`config.mk`:
```
export PLATFORM = asap7
export DESIGN_NAME = cpu_step_ctrl
export DESIGN_NICKNAME = d
export VERILOG_FILES = /design/src/rtl/cpu_step_ctrl.sv
export SDC_FILE = /design/constraint.sdc
export NUM_CORES = 1
export LEC_CHECK = 0
export ABC_AREA = 0
export BUFFER_PORTS_ARGS = -buffer_cell BUFx2_ASAP7_75t_R
export CAP_MARGIN = 20
export CORE_UTILIZATION = 42
export CORNER = TC
export DETAILED_ROUTE_END_ITERATION = 8
export PLACE_DENSITY = 0.65
export SYNTH_ARGS = -nofsm -noshare
export SYNTH_HDL_FRONTEND = slang
export SYNTH_SLANG_ARGS = --single-unit
```
`constraint.sdc`:
```
# times in ps, capacitances in fF
create_clock -name clk -period 420 [get_ports clk]
set_input_delay 84 -clock clk [delete_from_list [all_inputs] [get_ports clk]]
set_output_delay 84 -clock clk [all_outputs]
set_load 2 [all_outputs]
```
`src/rtl/cpu_step_ctrl.sv`:
```
// ---------------------------------------------------------------------------
// cpu_step_ctrl
//
// Run-control sequencer placed between the board clock/reset and the core.
// It produces a stretched synchronous reset for the core and a per-cycle
// clock enable, so the core can run freely, single-step, or run a counted
// burst of N enabled cycles. It also counts enabled cycles for debug display.
//
// Parameters:
//   RST_HOLD  rising edges cpu_rst stays high after reset release or a soft
//             reset (>= 1)
//   CNT_W     width of burst_len and cycle_cnt
//
// Ports:
//   clk        in   system clock, all logic on the rising edge
//   rst        in   asynchronous active-low reset
//   mode       in   2'b00 halt, 2'b01 step, 2'b10 burst, 2'b11 run
//   start      in   operation request, sampled only in IDLE
//   burst_len  in   enabled-cycle count for burst, sampled with start
//   soft_rst   in   synchronous request to re-reset the core
//   cpu_rst    out  synchronous active-high reset to the core
//   cpu_en     out  core clock enable
//   busy       out  high whenever the state is not IDLE
//   done       out  one-cycle pulse when a step, burst or run completes
//   cycle_cnt  out  cycles with cpu_en=1 since the last core reset
//   state_dbg  out  current FSM state (RESET=0, IDLE=1, ACTIVE=2, FREE=3)
//
// Handshake: there is no ready/acknowledge. start is a plain level that is
// accepted only on an edge where the block is in IDLE; in any other state it
// is dropped, never queued. busy tells the requester when start will be seen.
// ---------------------------------------------------------------------------
module cpu_step_ctrl #(
    parameter int RST_HOLD = 2,
    parameter int CNT_W    = 16
) (
    input  logic             clk,
    input  logic             rst,
    input  logic [1:0]       mode,
    input  logic             start,
    input  logic [CNT_W-1:0] burst_len,
    input  logic             soft_rst,
    output logic             cpu_rst,
    output logic             cpu_en,
    output logic             busy,
    output logic             done,
    output logic [CNT_W-1:0] cycle_cnt,
    output logic [1:0]       state_dbg
);

    localparam logic [1:0] ST_RESET  = 2'd0;
    localparam logic [1:0] ST_IDLE   = 2'd1;
    localparam logic [1:0] ST_ACTIVE = 2'd2;
    localparam logic [1:0] ST_FREE   = 2'd3;

    localparam logic [1:0] MODE_HALT  = 2'b00;
    localparam logic [1:0] MODE_STEP  = 2'b01;
    localparam logic [1:0] MODE_BURST = 2'b10;
    localparam logic [1:0] MODE_RUN   = 2'b11;

    // Hold counter must be able to reach RST_HOLD itself.
    localparam int HOLD_W = (RST_HOLD < 1) ? 1 : $clog2(RST_HOLD + 1);

    localparam logic [HOLD_W-1:0] HOLD_ONE  = 1;
    localparam logic [HOLD_W-1:0] HOLD_LAST = HOLD_W'(RST_HOLD - 1);
    localparam logic [CNT_W-1:0]  CNT_ONE   = 1;

    logic [1:0]        state;
    logic [HOLD_W-1:0] hold_cnt;
    logic [CNT_W-1:0]  remaining;

    assign state_dbg = state;

    always_ff @(posedge clk or negedge rst) begin
        if (!rst) begin
            state     <= ST_RESET;
            cpu_rst   <= 1'b1;
            cpu_en    <= 1'b0;
            busy      <= 1'b1;
            done      <= 1'b0;
            cycle_cnt <= '0;
            hold_cnt  <= '0;
            remaining <= '0;
        end else if (soft_rst) begin
            // Aborts whatever is in flight; an aborted operation never
            // reports done.
            state     <= ST_RESET;
            cpu_rst   <= 1'b1;
            cpu_en    <= 1'b0;
            busy      <= 1'b1;
            done      <= 1'b0;
            cycle_cnt <= '0;
            hold_cnt  <= '0;
            remaining <= '0;
        end else begin
            done <= 1'b0;

            // Counts the cycle that the core actually executed on this edge.
            if (cpu_en) begin
                cycle_cnt <= cycle_cnt + CNT_ONE;
            end

            case (state)
                ST_RESET: begin
                    hold_cnt <= hold_cnt + HOLD_ONE;
                    if (hold_cnt == HOLD_LAST) begin
                        cpu_rst <= 1'b0;
                        busy    <= 1'b0;
                        state   <= ST_IDLE;
                    end
                end

                ST_IDLE: begin
                    if (start) begin
                        case (mode)
                            MODE_STEP: begin
                                remaining <= CNT_ONE;
                                cpu_en    <= 1'b1;
                                busy      <= 1'b1;
                                state     <= ST_ACTIVE;
                            end
                            MODE_BURST: begin
                                if (burst_len == '0) begin
                                    // Empty burst completes at once.
                                    done <= 1'b1;
                                end else begin
                                    remaining <= burst_len;
                                    cpu_en    <= 1'b1;
                                    busy      <= 1'b1;
                                    state     <= ST_ACTIVE;
                                end
                            end
                            MODE_RUN: begin
                                cpu_en <= 1'b1;
                                busy   <= 1'b1;
                                state  <= ST_FREE;
                            end
                            MODE_HALT: begin
                                // Halt ignores start entirely.
                            end
                            default: begin
                            end
                        endcase
                    end
                end

                ST_ACTIVE: begin
                    // mode is deliberately not looked at here.
                    if (cpu_en) begin
                        remaining <= remaining - CNT_ONE;
                        if (remaining == CNT_ONE) begin
                            cpu_en <= 1'b0;
                            done   <= 1'b1;
                            busy   <= 1'b0;
                            state  <= ST_IDLE;
                        end
                    end
                end

                ST_FREE: begin
                    if (mode != MODE_RUN) begin
                        cpu_en <= 1'b0;
                        done   <= 1'b1;
                        busy   <= 1'b0;
                        state  <= ST_IDLE;
                    end
                end

                default: begin
                    state   <= ST_RESET;
                    cpu_rst <= 1'b1;
                    cpu_en  <= 1'b0;
                    busy    <= 1'b1;
                end
            endcase
        end
    end

endmodule

```
==> metrics.yaml, run 1 <==
worstPathArrival_ps: 378
synth-warning-count: 1
slew_viol_final: 0
path_class: "reg2reg"
fin_tns_setup_ps: 0
regArea_um2: 15.2
yosys.area.top_type_share: 0.408
rsz0062_at_grt: "no"
dr_wl_m4_um: 73
clock_skew_ps: 6.48
max-vdd-ir-drop_mv: 1.63
drt-initial-drc-count: 50
reg2reg_depth: 7
core_um2: 85.8
power_mw: 0.270
die_area_um2: 130
dpl.hpwl_um: 570
clk_pin_slew_worst_paths_ps: 41
initial_core_util: 0.433
finalHoldViolCount: 0
grtUsagem2: 0.168
hold_path.class: "in2async"
cts.repair.resized: 0
avgSynthCellArea_um2: 0.130
busiest_layer: "M2"
yosysTopAreaCell: "DFFASRHQNx1"
dr.pass1.iters: 3
detail_route.wirelength.m2_um: 297
r2r_setup_slack_ps: 77
drive_gt1_frac: 0.289
chipHeight_um: 11.4
setup_violations: 0
clockBufferDepth: 2
cts_hold_buf: 0
multi_input_area_um2: 19.3
cp_max_fo: 13
track_usage: 0.0700
post-cts-setup-buffers: 0
synth-seq-cells: 40
viasPerCell: 6.52
max_freq_mhz: 2910
route.m3.wl_um: 348
die_w_um: 11.4
layout.nets: 391
synthToLayoutAreaGrowth_pct: 19.8
grt_max_degree: 23
cp-start-kind: "flop"
io_buffers: 43
powerDensity_nw_per_um2: 6060
cts_root_buf: "BUFx2"
syn-cell-area_um2: 37.2
wl_per_cell_um: 1.69
drt-total-wl_um: 741
ioPinCount: 44
gp_congestion: 0.538
crit_path_end_kind: "flop"
clock-sinks: 40
tightest_slew_ps: 121
clkLatencyLatePin_ps: 56
grt_pass1_vias: 2645
cellLeakagePower_nw: 31.9
rows: 34
min_period_ps: 343
drc: 0
globalRoute.totalOverflow: 0
rr_endpoint: "remaining[4]"
route.vias.total: 2857
synthCells: 285
synth_cell_types: 27
grt_pass1_wl_mm: 1.23
drtAntennaViolNets: 0
required_ps: 454
cts.htree.levels: 2
maxSlewHeadroom: 0.622
status: "finished clean"
grt_use_m3: 0.135
numCtsBuffers: 5
period_share: 0.817
synth_area_leaders: "DFFASRHQNx1 (41%), AO21x1 (7.5%), NAND2x1 (5.9%)"
yosysSeqAreaShare: 0.408
fillers: 503
gr-usage-m4: 0.0219
max_cap_viol_count: 0
diodes: 0
r2r_start: "state_dbg[0]"
cts_tree: "done"
## registers in the layout, indices dropped and copies added (netlist names)
name / cells
state_dbg: 2
cpu_rst: 1
cycle_cnt: 16
hold_cnt: 2
done: 1
remaining: 16
cpu_en: 1
busy: 1
## power by group
part	switching [mW]	internal, mW	total, mW
clock network	0.0404	0.0336	0.0740
registers	0.0151	0.0903	0.105
logic	0.0449	0.0456	0.0905
total	0.100	0.169	0.270
## critical path, stage by stage, from the launching register on
cell         delay [ps]
DFFASRHQNx1         100
INVx2                36
AO21x1               31
AOI21x1              17
AOI21x1              56
BUFx3                45
OAI21x1              16
AOI22x1              17
## metrics by stage
step                hold WS, ps  cell area (um2)  utilization  instances  worst slack (ps)
global placement           65.4             43.6        0.509        430              63.6
detailed placement         64.7             43.6        0.509        430              59.2
global route               38.3             44.5        0.519        438              63.9
CTS                        38.9             44.5        0.519        438              78.9
finish                     36.2             44.5        0.519        438              76.8
floorplan                  57.3             38.9            -        324              99.5
## Yosys cell counts
cell type / number
OR5x1: 6
OR4x1: 6
DFFASRHQNx1: 40
OA211x2: 7
XOR2x2: 2
OR2x2: 7
OAI21x1: 8
NAND2x1: 25
XNOR2x2: 8
AND2x2: 10
AO21x1: 32
BUFx6f: 1
AND5x1: 2
BUFx2: 10
NOR2x1: 4
OA21x2: 15
INVx2: 1
AO32x1: 5
OR3x1: 14
TIEHIx1: 1
XNOR2x1: 1
AO22x1: 1
AND3x1: 24
AOI21x1: 4
INVx1: 40
AOI22x1: 5
AND4x1: 6
## layout make-up
cell class / instances / share of cell area
clock buffers: 7 / 0.0174
clock inverters: 1 / 0.00229
inverters: 41 / 0.0406
multi-input cells: 192 / 0.433
flip-flops and latches: 40 / 0.341
well taps: 68 / 0.0445
tie cells: 40 / 0.0393
repair buffers: 49 / 0.0822
## worst max-delay path by stage
stage / start / end / slack [ps] / depth (start not counted)
2_1_floorplan: cpu_en / cycle_cnt[15] / 99 / 7
3_3_place_gp: burst_len[4] / remaining[11] / 64 / 7
3_5_place_dp: burst_len[4] / remaining[11] / 59 / 7
4_1_cts: state_dbg[0] / remaining[4] / 79 / 7
5_1_grt: state_dbg[0] / remaining[4] / 64 / 7
6_report: state_dbg[0] / remaining[4] / 77 / 7
## cells by family (layout without fill, tap and decap cells)
logic type             count (synthesis)  in the layout  synth area share
XOR/XNOR                              11             11            0.0479
flip-flops                            40             40             0.408
other                                  1             40           0.00118
buffers and inverters                 52             98            0.0722
AND/OR/NAND/NOR                      104            104             0.256
AO/OA/AOI/OAI                         77             77             0.215
## layer usage
layer	part of all wire	vias to the layer above
M7	0	-
M6	0	0
M5	0.028	0
M4	0.099	25
M3	0.47	165
M2	0.40	1554
M1	-	1113
## cells in the final DEF (no fill, tap or decap)
cell type	netlist	layout
AO32x1	5	5
BUFx10	0	2
OR2x2	7	7
INVx5	0	1
XNOR2x1	1	1
OAI21x1	8	8
OA21x2	15	15
NOR2x1	4	4
NAND2x1	25	25
OA211x2	7	7
AND5x1	2	2
INVx2	1	1
XOR2x2	2	2
AO22x1	1	1
OR3x1	14	14
AOI21x1	4	4
BUFx3	0	6
TIEHIx1	1	40
OR5x1	6	6
AO21x1	32	32
INVx1	40	40
XNOR2x2	8	8
AOI22x1	5	5
AND4x1	6	6
AND3x1	24	24
DFFASRHQNx1	40	40
AND2x2	10	10
BUFx2	10	48
OR4x1	6	6
(Power assumes the default switching activity.)
==> inputs of run 2 (changes only) <==
ABC_AREA = 1   (was 0)
clock period = 330 ps   (was 420 ps; I/O delays follow)
==> run 2 against run 1 <==
  * Non-clock buffer count grew 5
  * Register-to-register slack lost 54 ps
  * Core utilization shrank 1.7 points
  * Largest cell class unchanged
==> metrics.yaml, run 2 <==
status: "finished clean"
numCtsBuffers: 5
period_share: 0.931
cp-start-kind: "flop"
path_class: "reg2reg"
dpl.hpwl_um: 690
cts_root_buf: "BUFx2"
worstPathArrival_ps: 345
synthCells: 371
min_period_ps: 307
syn-cell-area_um2: 46.5
power.net_switching_mw: 0.349
fin_tns_setup_ps: 0
drt-total-wl_um: 867
cp_max_fo: 6
max_cap_viol_count: 0
synthToLayoutAreaGrowth_pct: 16.1
drc: 0
track_usage: 0.0724
powerDensity_nw_per_um2: 13200
io_buffers: 43
path_delay_family: "compound AO/OA/AOI/OAI gates"
grtUsagem2: 0.160
synth_area_leaders: "DFFASRHQNx1 (33%), NAND2x1 (11%), NOR2x1 (8.3%)"
max-vdd-ir-drop_mv: 3.77
grt_pass1_wl_mm: 1.45
clock-sinks: 40
p_sw_frac: 0.488
synth_cell_types: 34
timing.final.ws_setup_ps: 22.6
setup_violations: 0
route.vias.total: 3277
max_freq_mhz: 3250
drtAntennaViolNets: 0
initial_core_util: 0.432
power_frac_comb: 0.606
crit_slowest_cell: "DFFASRHQNx1"
diodes: 0
cts_hold_buf: 0
yosysMostFrequentCell: "NAND2x1"
ioPinCount: 44
layout_commonest_cell: "NAND2x1"
clk_pin_slew_worst_paths_ps: 39
synth_commonest_cells: "NAND2x1 (61), INVx1 (51), NOR2x1 (44)"
gp_congestion: 0.548
fin_cells: 538
globalRoute.totalOverflow: 0
finalHoldViolCount: 0
synth_ff_type: "DFFASRHQNx1"
yosysTopAreaCell: "DFFASRHQNx1"
clock_skew_ps: 5.57
viasPerCell: 6.09
clkLatencyLatePin_ps: 57
synth-seq-cells: 40
synth-warning-count: 1
post-place-ws_ps: 29.2
required_ps: 368
cellLeakagePower_nw: 39.8
yosys.area.top_type_share: 0.326
rsz0062_at_grt: "no"
cp_num_buf_inv: 3
cts.htree.levels: 2
path_cells: "INVx4, AO21x1, AO21x2, NAND2x2, INVx2, OAI21x1, BUFx6f, NAND2x2, OAI21x1"
chipHeight_um: 12.5
grt_use_m3: 0.153
dp.cells: 530
largestRegisters: "cycle_cnt (16), remaining (16)"
drive_gt1_frac: 0.271
grt_pass1_vias: 3126
tightest_slew_ps: 193
drt-initial-drc-count: 44
wl_per_cell_um: 1.61
slew_viol_final: 0
rows: 38
core_um2: 107
clockBufferDepth: 2
die_w_um: 12.5
die_area_um2: 157
p_clk_frac: 0.141
post-cts-setup-buffers: 0
slowest_delay_ps: 94
avgSynthCellArea_um2: 0.125
async_reset_ff_frac: 1.00
busiest_layer: "M2"
yosysSeqAreaShare: 0.326
p_int_mw: 0.366
hold_path.class: "in2reg"
crit_path_end_kind: "flop"
post-route-util: 0.502
gr-usage-m4: 0.0240
pwr-share-seq: 0.253
layout.nets: 483
grt_max_degree: 41
layout_common_cells: "NAND2x1 (61), INVx1 (51), BUFx2 (48)"
cts_tree: "done"
dr.pass1.iters: 3
cts.repair.resized: 0
maxSlewHeadroom: 0.398
-- run 2: cell count changes after synthesis, sizes merged, moves of 5 or more --
| cell | change |
|---|---|
| OR5 | -6 |
| NAND3 | +5 |
| NAND2 | +52 |
| OR2 | -5 |
| INV | +17 |
| AOI21 | +11 |
| XNOR2 | -6 |
| OR3 | -10 |
| AO32 | -5 |
| NOR2 | +45 |
| OA211 | -5 |
| OAI21 | +16 |
| AND3 | -9 |
-- run 2: worst register-to-register path: cells and delay by family, from the launching register on --
kind | cells | stage delay (ps)
DFF | 1 | 94
buffers and inverters | 3 | 72
and+or+nand+nor | 2 | 27
AOI/OAI and AO/OA | 4 | 96
-- run 2: metrics by stage --
stage | instance area [um2] | power (mW) | hold slack (ps)
final | 54.0 | 0.714 | 26.8
after global routing | 54.0 | 0.746 | 23.4
after CTS | 54.0 | 0.719 | 24.6
after detailed placement | 53.0 | 0.619 | 60.5
after global placement | 53.0 | 0.616 | 60.8
after floorplan | 48.2 | 0.565 | 39.3
-- run 2: cell families (layout without fill, tap and decap cells) --
kind of cell	Yosys count	count (layout)	share of synthesized area
compound gates	85	85	0.194
flops	40	40	0.326
xor+xnor	6	6	0.0207
other cells	1	40	0.000941
buf+inv	68	120	0.0960
simple gates	171	171	0.362
-- run 2: final timing paths --
check | from | end | slack (ps) | depth (start not counted)
hold / removal | soft_rst | done | 27 | 2
hold reg to reg | cpu_rst | cpu_rst | 57 | 1
setup / recovery | state_dbg[0] | remaining[14] | 23 | 9
setup reg to reg | state_dbg[0] | remaining[14] | 23 | 9
max in group asynchronous | rst | busy | 212 | 1
min in group asynchronous | rst | cycle_cnt[2] | 35 | 1
-- run 2: power by group through the flow --
stage	Clock, mW	Combinational (mW)	Sequential (mW)
finish	0.101	0.433	0.181
global route	0.107	0.456	0.184
CTS	0.103	0.435	0.181
detailed placement	0	0.434	0.185
global placement	0	0.432	0.185
floorplan	0	0.383	0.182
-- run 2: final cells by class --
| cell class | count | area [um2] |
|---|---|---|
| Clock buffer | 8 | 0.948 |
| Tap cell | 76 | 2.22 |
| Sequential cell | 40 | 15.2 |
| Timing Repair Buffer | 54 | 4.21 |
| Inverter | 58 | 2.86 |
| Multi-Input combinational cell | 262 | 26.8 |
| Fill cell | 610 | 53.5 |
| Tie cell | 40 | 1.75 |
-- run 2: metal layers --
layer  routed length, um  part of all wire
M7                     0                 0
M4                    83             0.096
M5                    15             0.017
M6                     0                 0
M2                   328              0.38
M3                   440              0.51
==> inputs of run 3 (changes only) <==
CORE_MARGIN = 2   (was unset)
CORE_UTILIZATION = 46   (was 42)
CTS_CLUSTER_DIAMETER = 8   (was unset)
PLACE_DENSITY = 0.69   (was 0.65)
==> run 3 against run 2 <==
  * Fmax is 2.2% higher
  * Routed wire length is 4.3% higher
  * Global-route usage is 1.6 points lower
  * Sequential share of layout area is 0.21 points higher
  * Critical path depth stayed put
  * Core utilization is 5.0 points higher
  * Via count is 0.88% lower
  * Critical path type unchanged
==> metrics.yaml, run 3 (synthesized netlist as in run 2, its figures left out) <==
status: "finished clean"
finalHoldViolCount: 0
path_delay_family: "flip-flops"
drc: 0
tightest_slew_ps: 125
slowest_delay_ps: 95
powerDensity_nw_per_um2: 12900
critPathLaunch: "state_dbg[0]"
die_w_um: 14.1
drt-initial-drc-count: 50
power_mw: 0.693
r2r_start: "state_dbg[0]"
worstPathArrival_ps: 338
core_um2: 97.1
rsz0062_at_grt: "no"
layout_commonest_cell: "NAND2x1"
cp_max_fo: 9
wl_per_cell_um: 1.69
cts.htree.levels: 2
clk_pin_slew_worst_paths_ps: 44
gp_congestion: 0.553
layout_common_cells: "NAND2x1 (61), INVx1 (51), BUFx2 (48)"
cts_hold_buf: 0
initial_core_util: 0.479
cts_root_buf: "BUFx2"
chipHeight_um: 14.1
rows: 36
multi_input_area_um2: 26.8
clock-sinks: 40
drtAntennaViolNets: 0
grt_pass1_vias: 3075
numCtsBuffers: 5
clkLatencyLatePin_ps: 57
cts.repair.resized: 0
clockBufferDepth: 2
diodes: 0
crit_slowest_cell: "DFFASRHQNx1"
required_ps: 367
ioPinCount: 44
post-cts-setup-buffers: 0
max_cap_viol_count: 0
io_buffers: 43
die_area_um2: 197
min_period_ps: 301
period_share: 0.911
cts_tree: "done"
p_int_mw: 0.343
p_clk_frac: 0.119
cellLeakagePower_nw: 39.3
path_cells: "INVx4, NOR2x2, AO21x2, NAND2x2, INVx2, OAI21x1, BUFx3, NAND2x2, OAI21x1"
setup_violations: 0
route.vias.total: 3248
cp.depth: 9
clock_skew_ps: 6.72
rr_endpoint: "remaining[12]"
cp-start-kind: "flop"
post-route-util: 0.552
grt_pass1_wl_mm: 1.48
globalRoute.totalOverflow: 0
max-vdd-ir-drop_mv: 3.12
maxSlewHeadroom: 0.610
fillers: 553
fin_tns_setup_ps: 0
p_sw_frac: 0.505
r2r_setup_slack_ps: 29
cp-endpoint: "remaining[12]"
reg2reg_depth: 9
power_frac_comb: 0.626
power.net_switching_mw: 0.350
largestRegisters: "cycle_cnt (16), remaining (16)"
regArea_um2: 15.2
cp_num_buf_inv: 3
drt-total-wl_um: 904
dpl.hpwl_um: 737
hold_path.class: "in2async"
drive_gt1_frac: 0.271
slew_viol_final: 0
max_freq_mhz: 3330
synthToLayoutAreaGrowth_pct: 15.2
track_usage: 0.0569
pwr-share-seq: 0.255
layout.nets: 483
dr.pass1.iters: 3
grt_max_degree: 28
path_class: "reg2reg"
crit_path_end_kind: "flop"
viasPerCell: 6.08
## run 3: cell types whose count changed in the layout (fill, tap and decap cells not counted), sizes merged
cell,previous run,this run
BUF,62,60
INV,58,60
## run 3: power groups by stage
stage	clock network [mW]	registers, mW	logic [mW]
2_1_floorplan	0	0.182	0.383
3_3_place_gp	0	0.180	0.432
3_5_place_dp	0	0.181	0.436
4_1_cts	0.0843	0.177	0.437
5_1_grt	0.0880	0.179	0.458
6_report	0.0822	0.177	0.434
## run 3: area by class of cell
cell class | instances | area share
clock inverters | 2 | 0.00299
well taps | 72 | 0.0392
flip-flops and latches | 40 | 0.283
repair buffers | 54 | 0.0776
tie cells | 40 | 0.0327
multi-input cells | 262 | 0.501
clock buffers | 6 | 0.0106
inverters | 58 | 0.0533
## run 3: routing by layer
metal | vias up | share of wire | wire, um | GRT usage
M5 | 0 | 0.041 | 37 | 0.0174
M3 | 131 | 0.49 | 445 | 0.116
M1 | 1310 | - | - | -
M7 | - | 0 | 0 | 0
M4 | 29 | 0.077 | 70 | 0.0172
M2 | 1778 | 0.39 | 350 | 0.127
M6 | 0 | 0 | 0 | 0
## run 3: metrics by stage
step | instances | hold WS [ps] | area, um2 | worst slack (ps)
6_report | 534 | 18.5 | 53.6 | 29.4
5_1_grt | 534 | 20.1 | 53.6 | 21.8
2_1_floorplan | 410 | 39.3 | 48.2 | 55.6
3_3_place_gp | 526 | 58.0 | 52.8 | 32.2
3_5_place_dp | 526 | 58.8 | 52.8 | 28.6
4_1_cts | 534 | 19.8 | 53.6 | 31.0
## run 3: how the worst min path moves through the flow
| stage | startpoint | cells after the start | end | slack (ps) |
|---|---|---|---|---|
| floorplan | rst | 0 | busy | 39 |
| global placement | cpu_rst | 1 | cpu_rst | 58 |
| detailed placement | cpu_rst | 1 | cpu_rst | 59 |
| CTS | rst | 1 | cycle_cnt[5] | 20 |
| global route | rst | 1 | cycle_cnt[5] | 20 |
| finish | rst | 1 | cycle_cnt[5] | 18 |
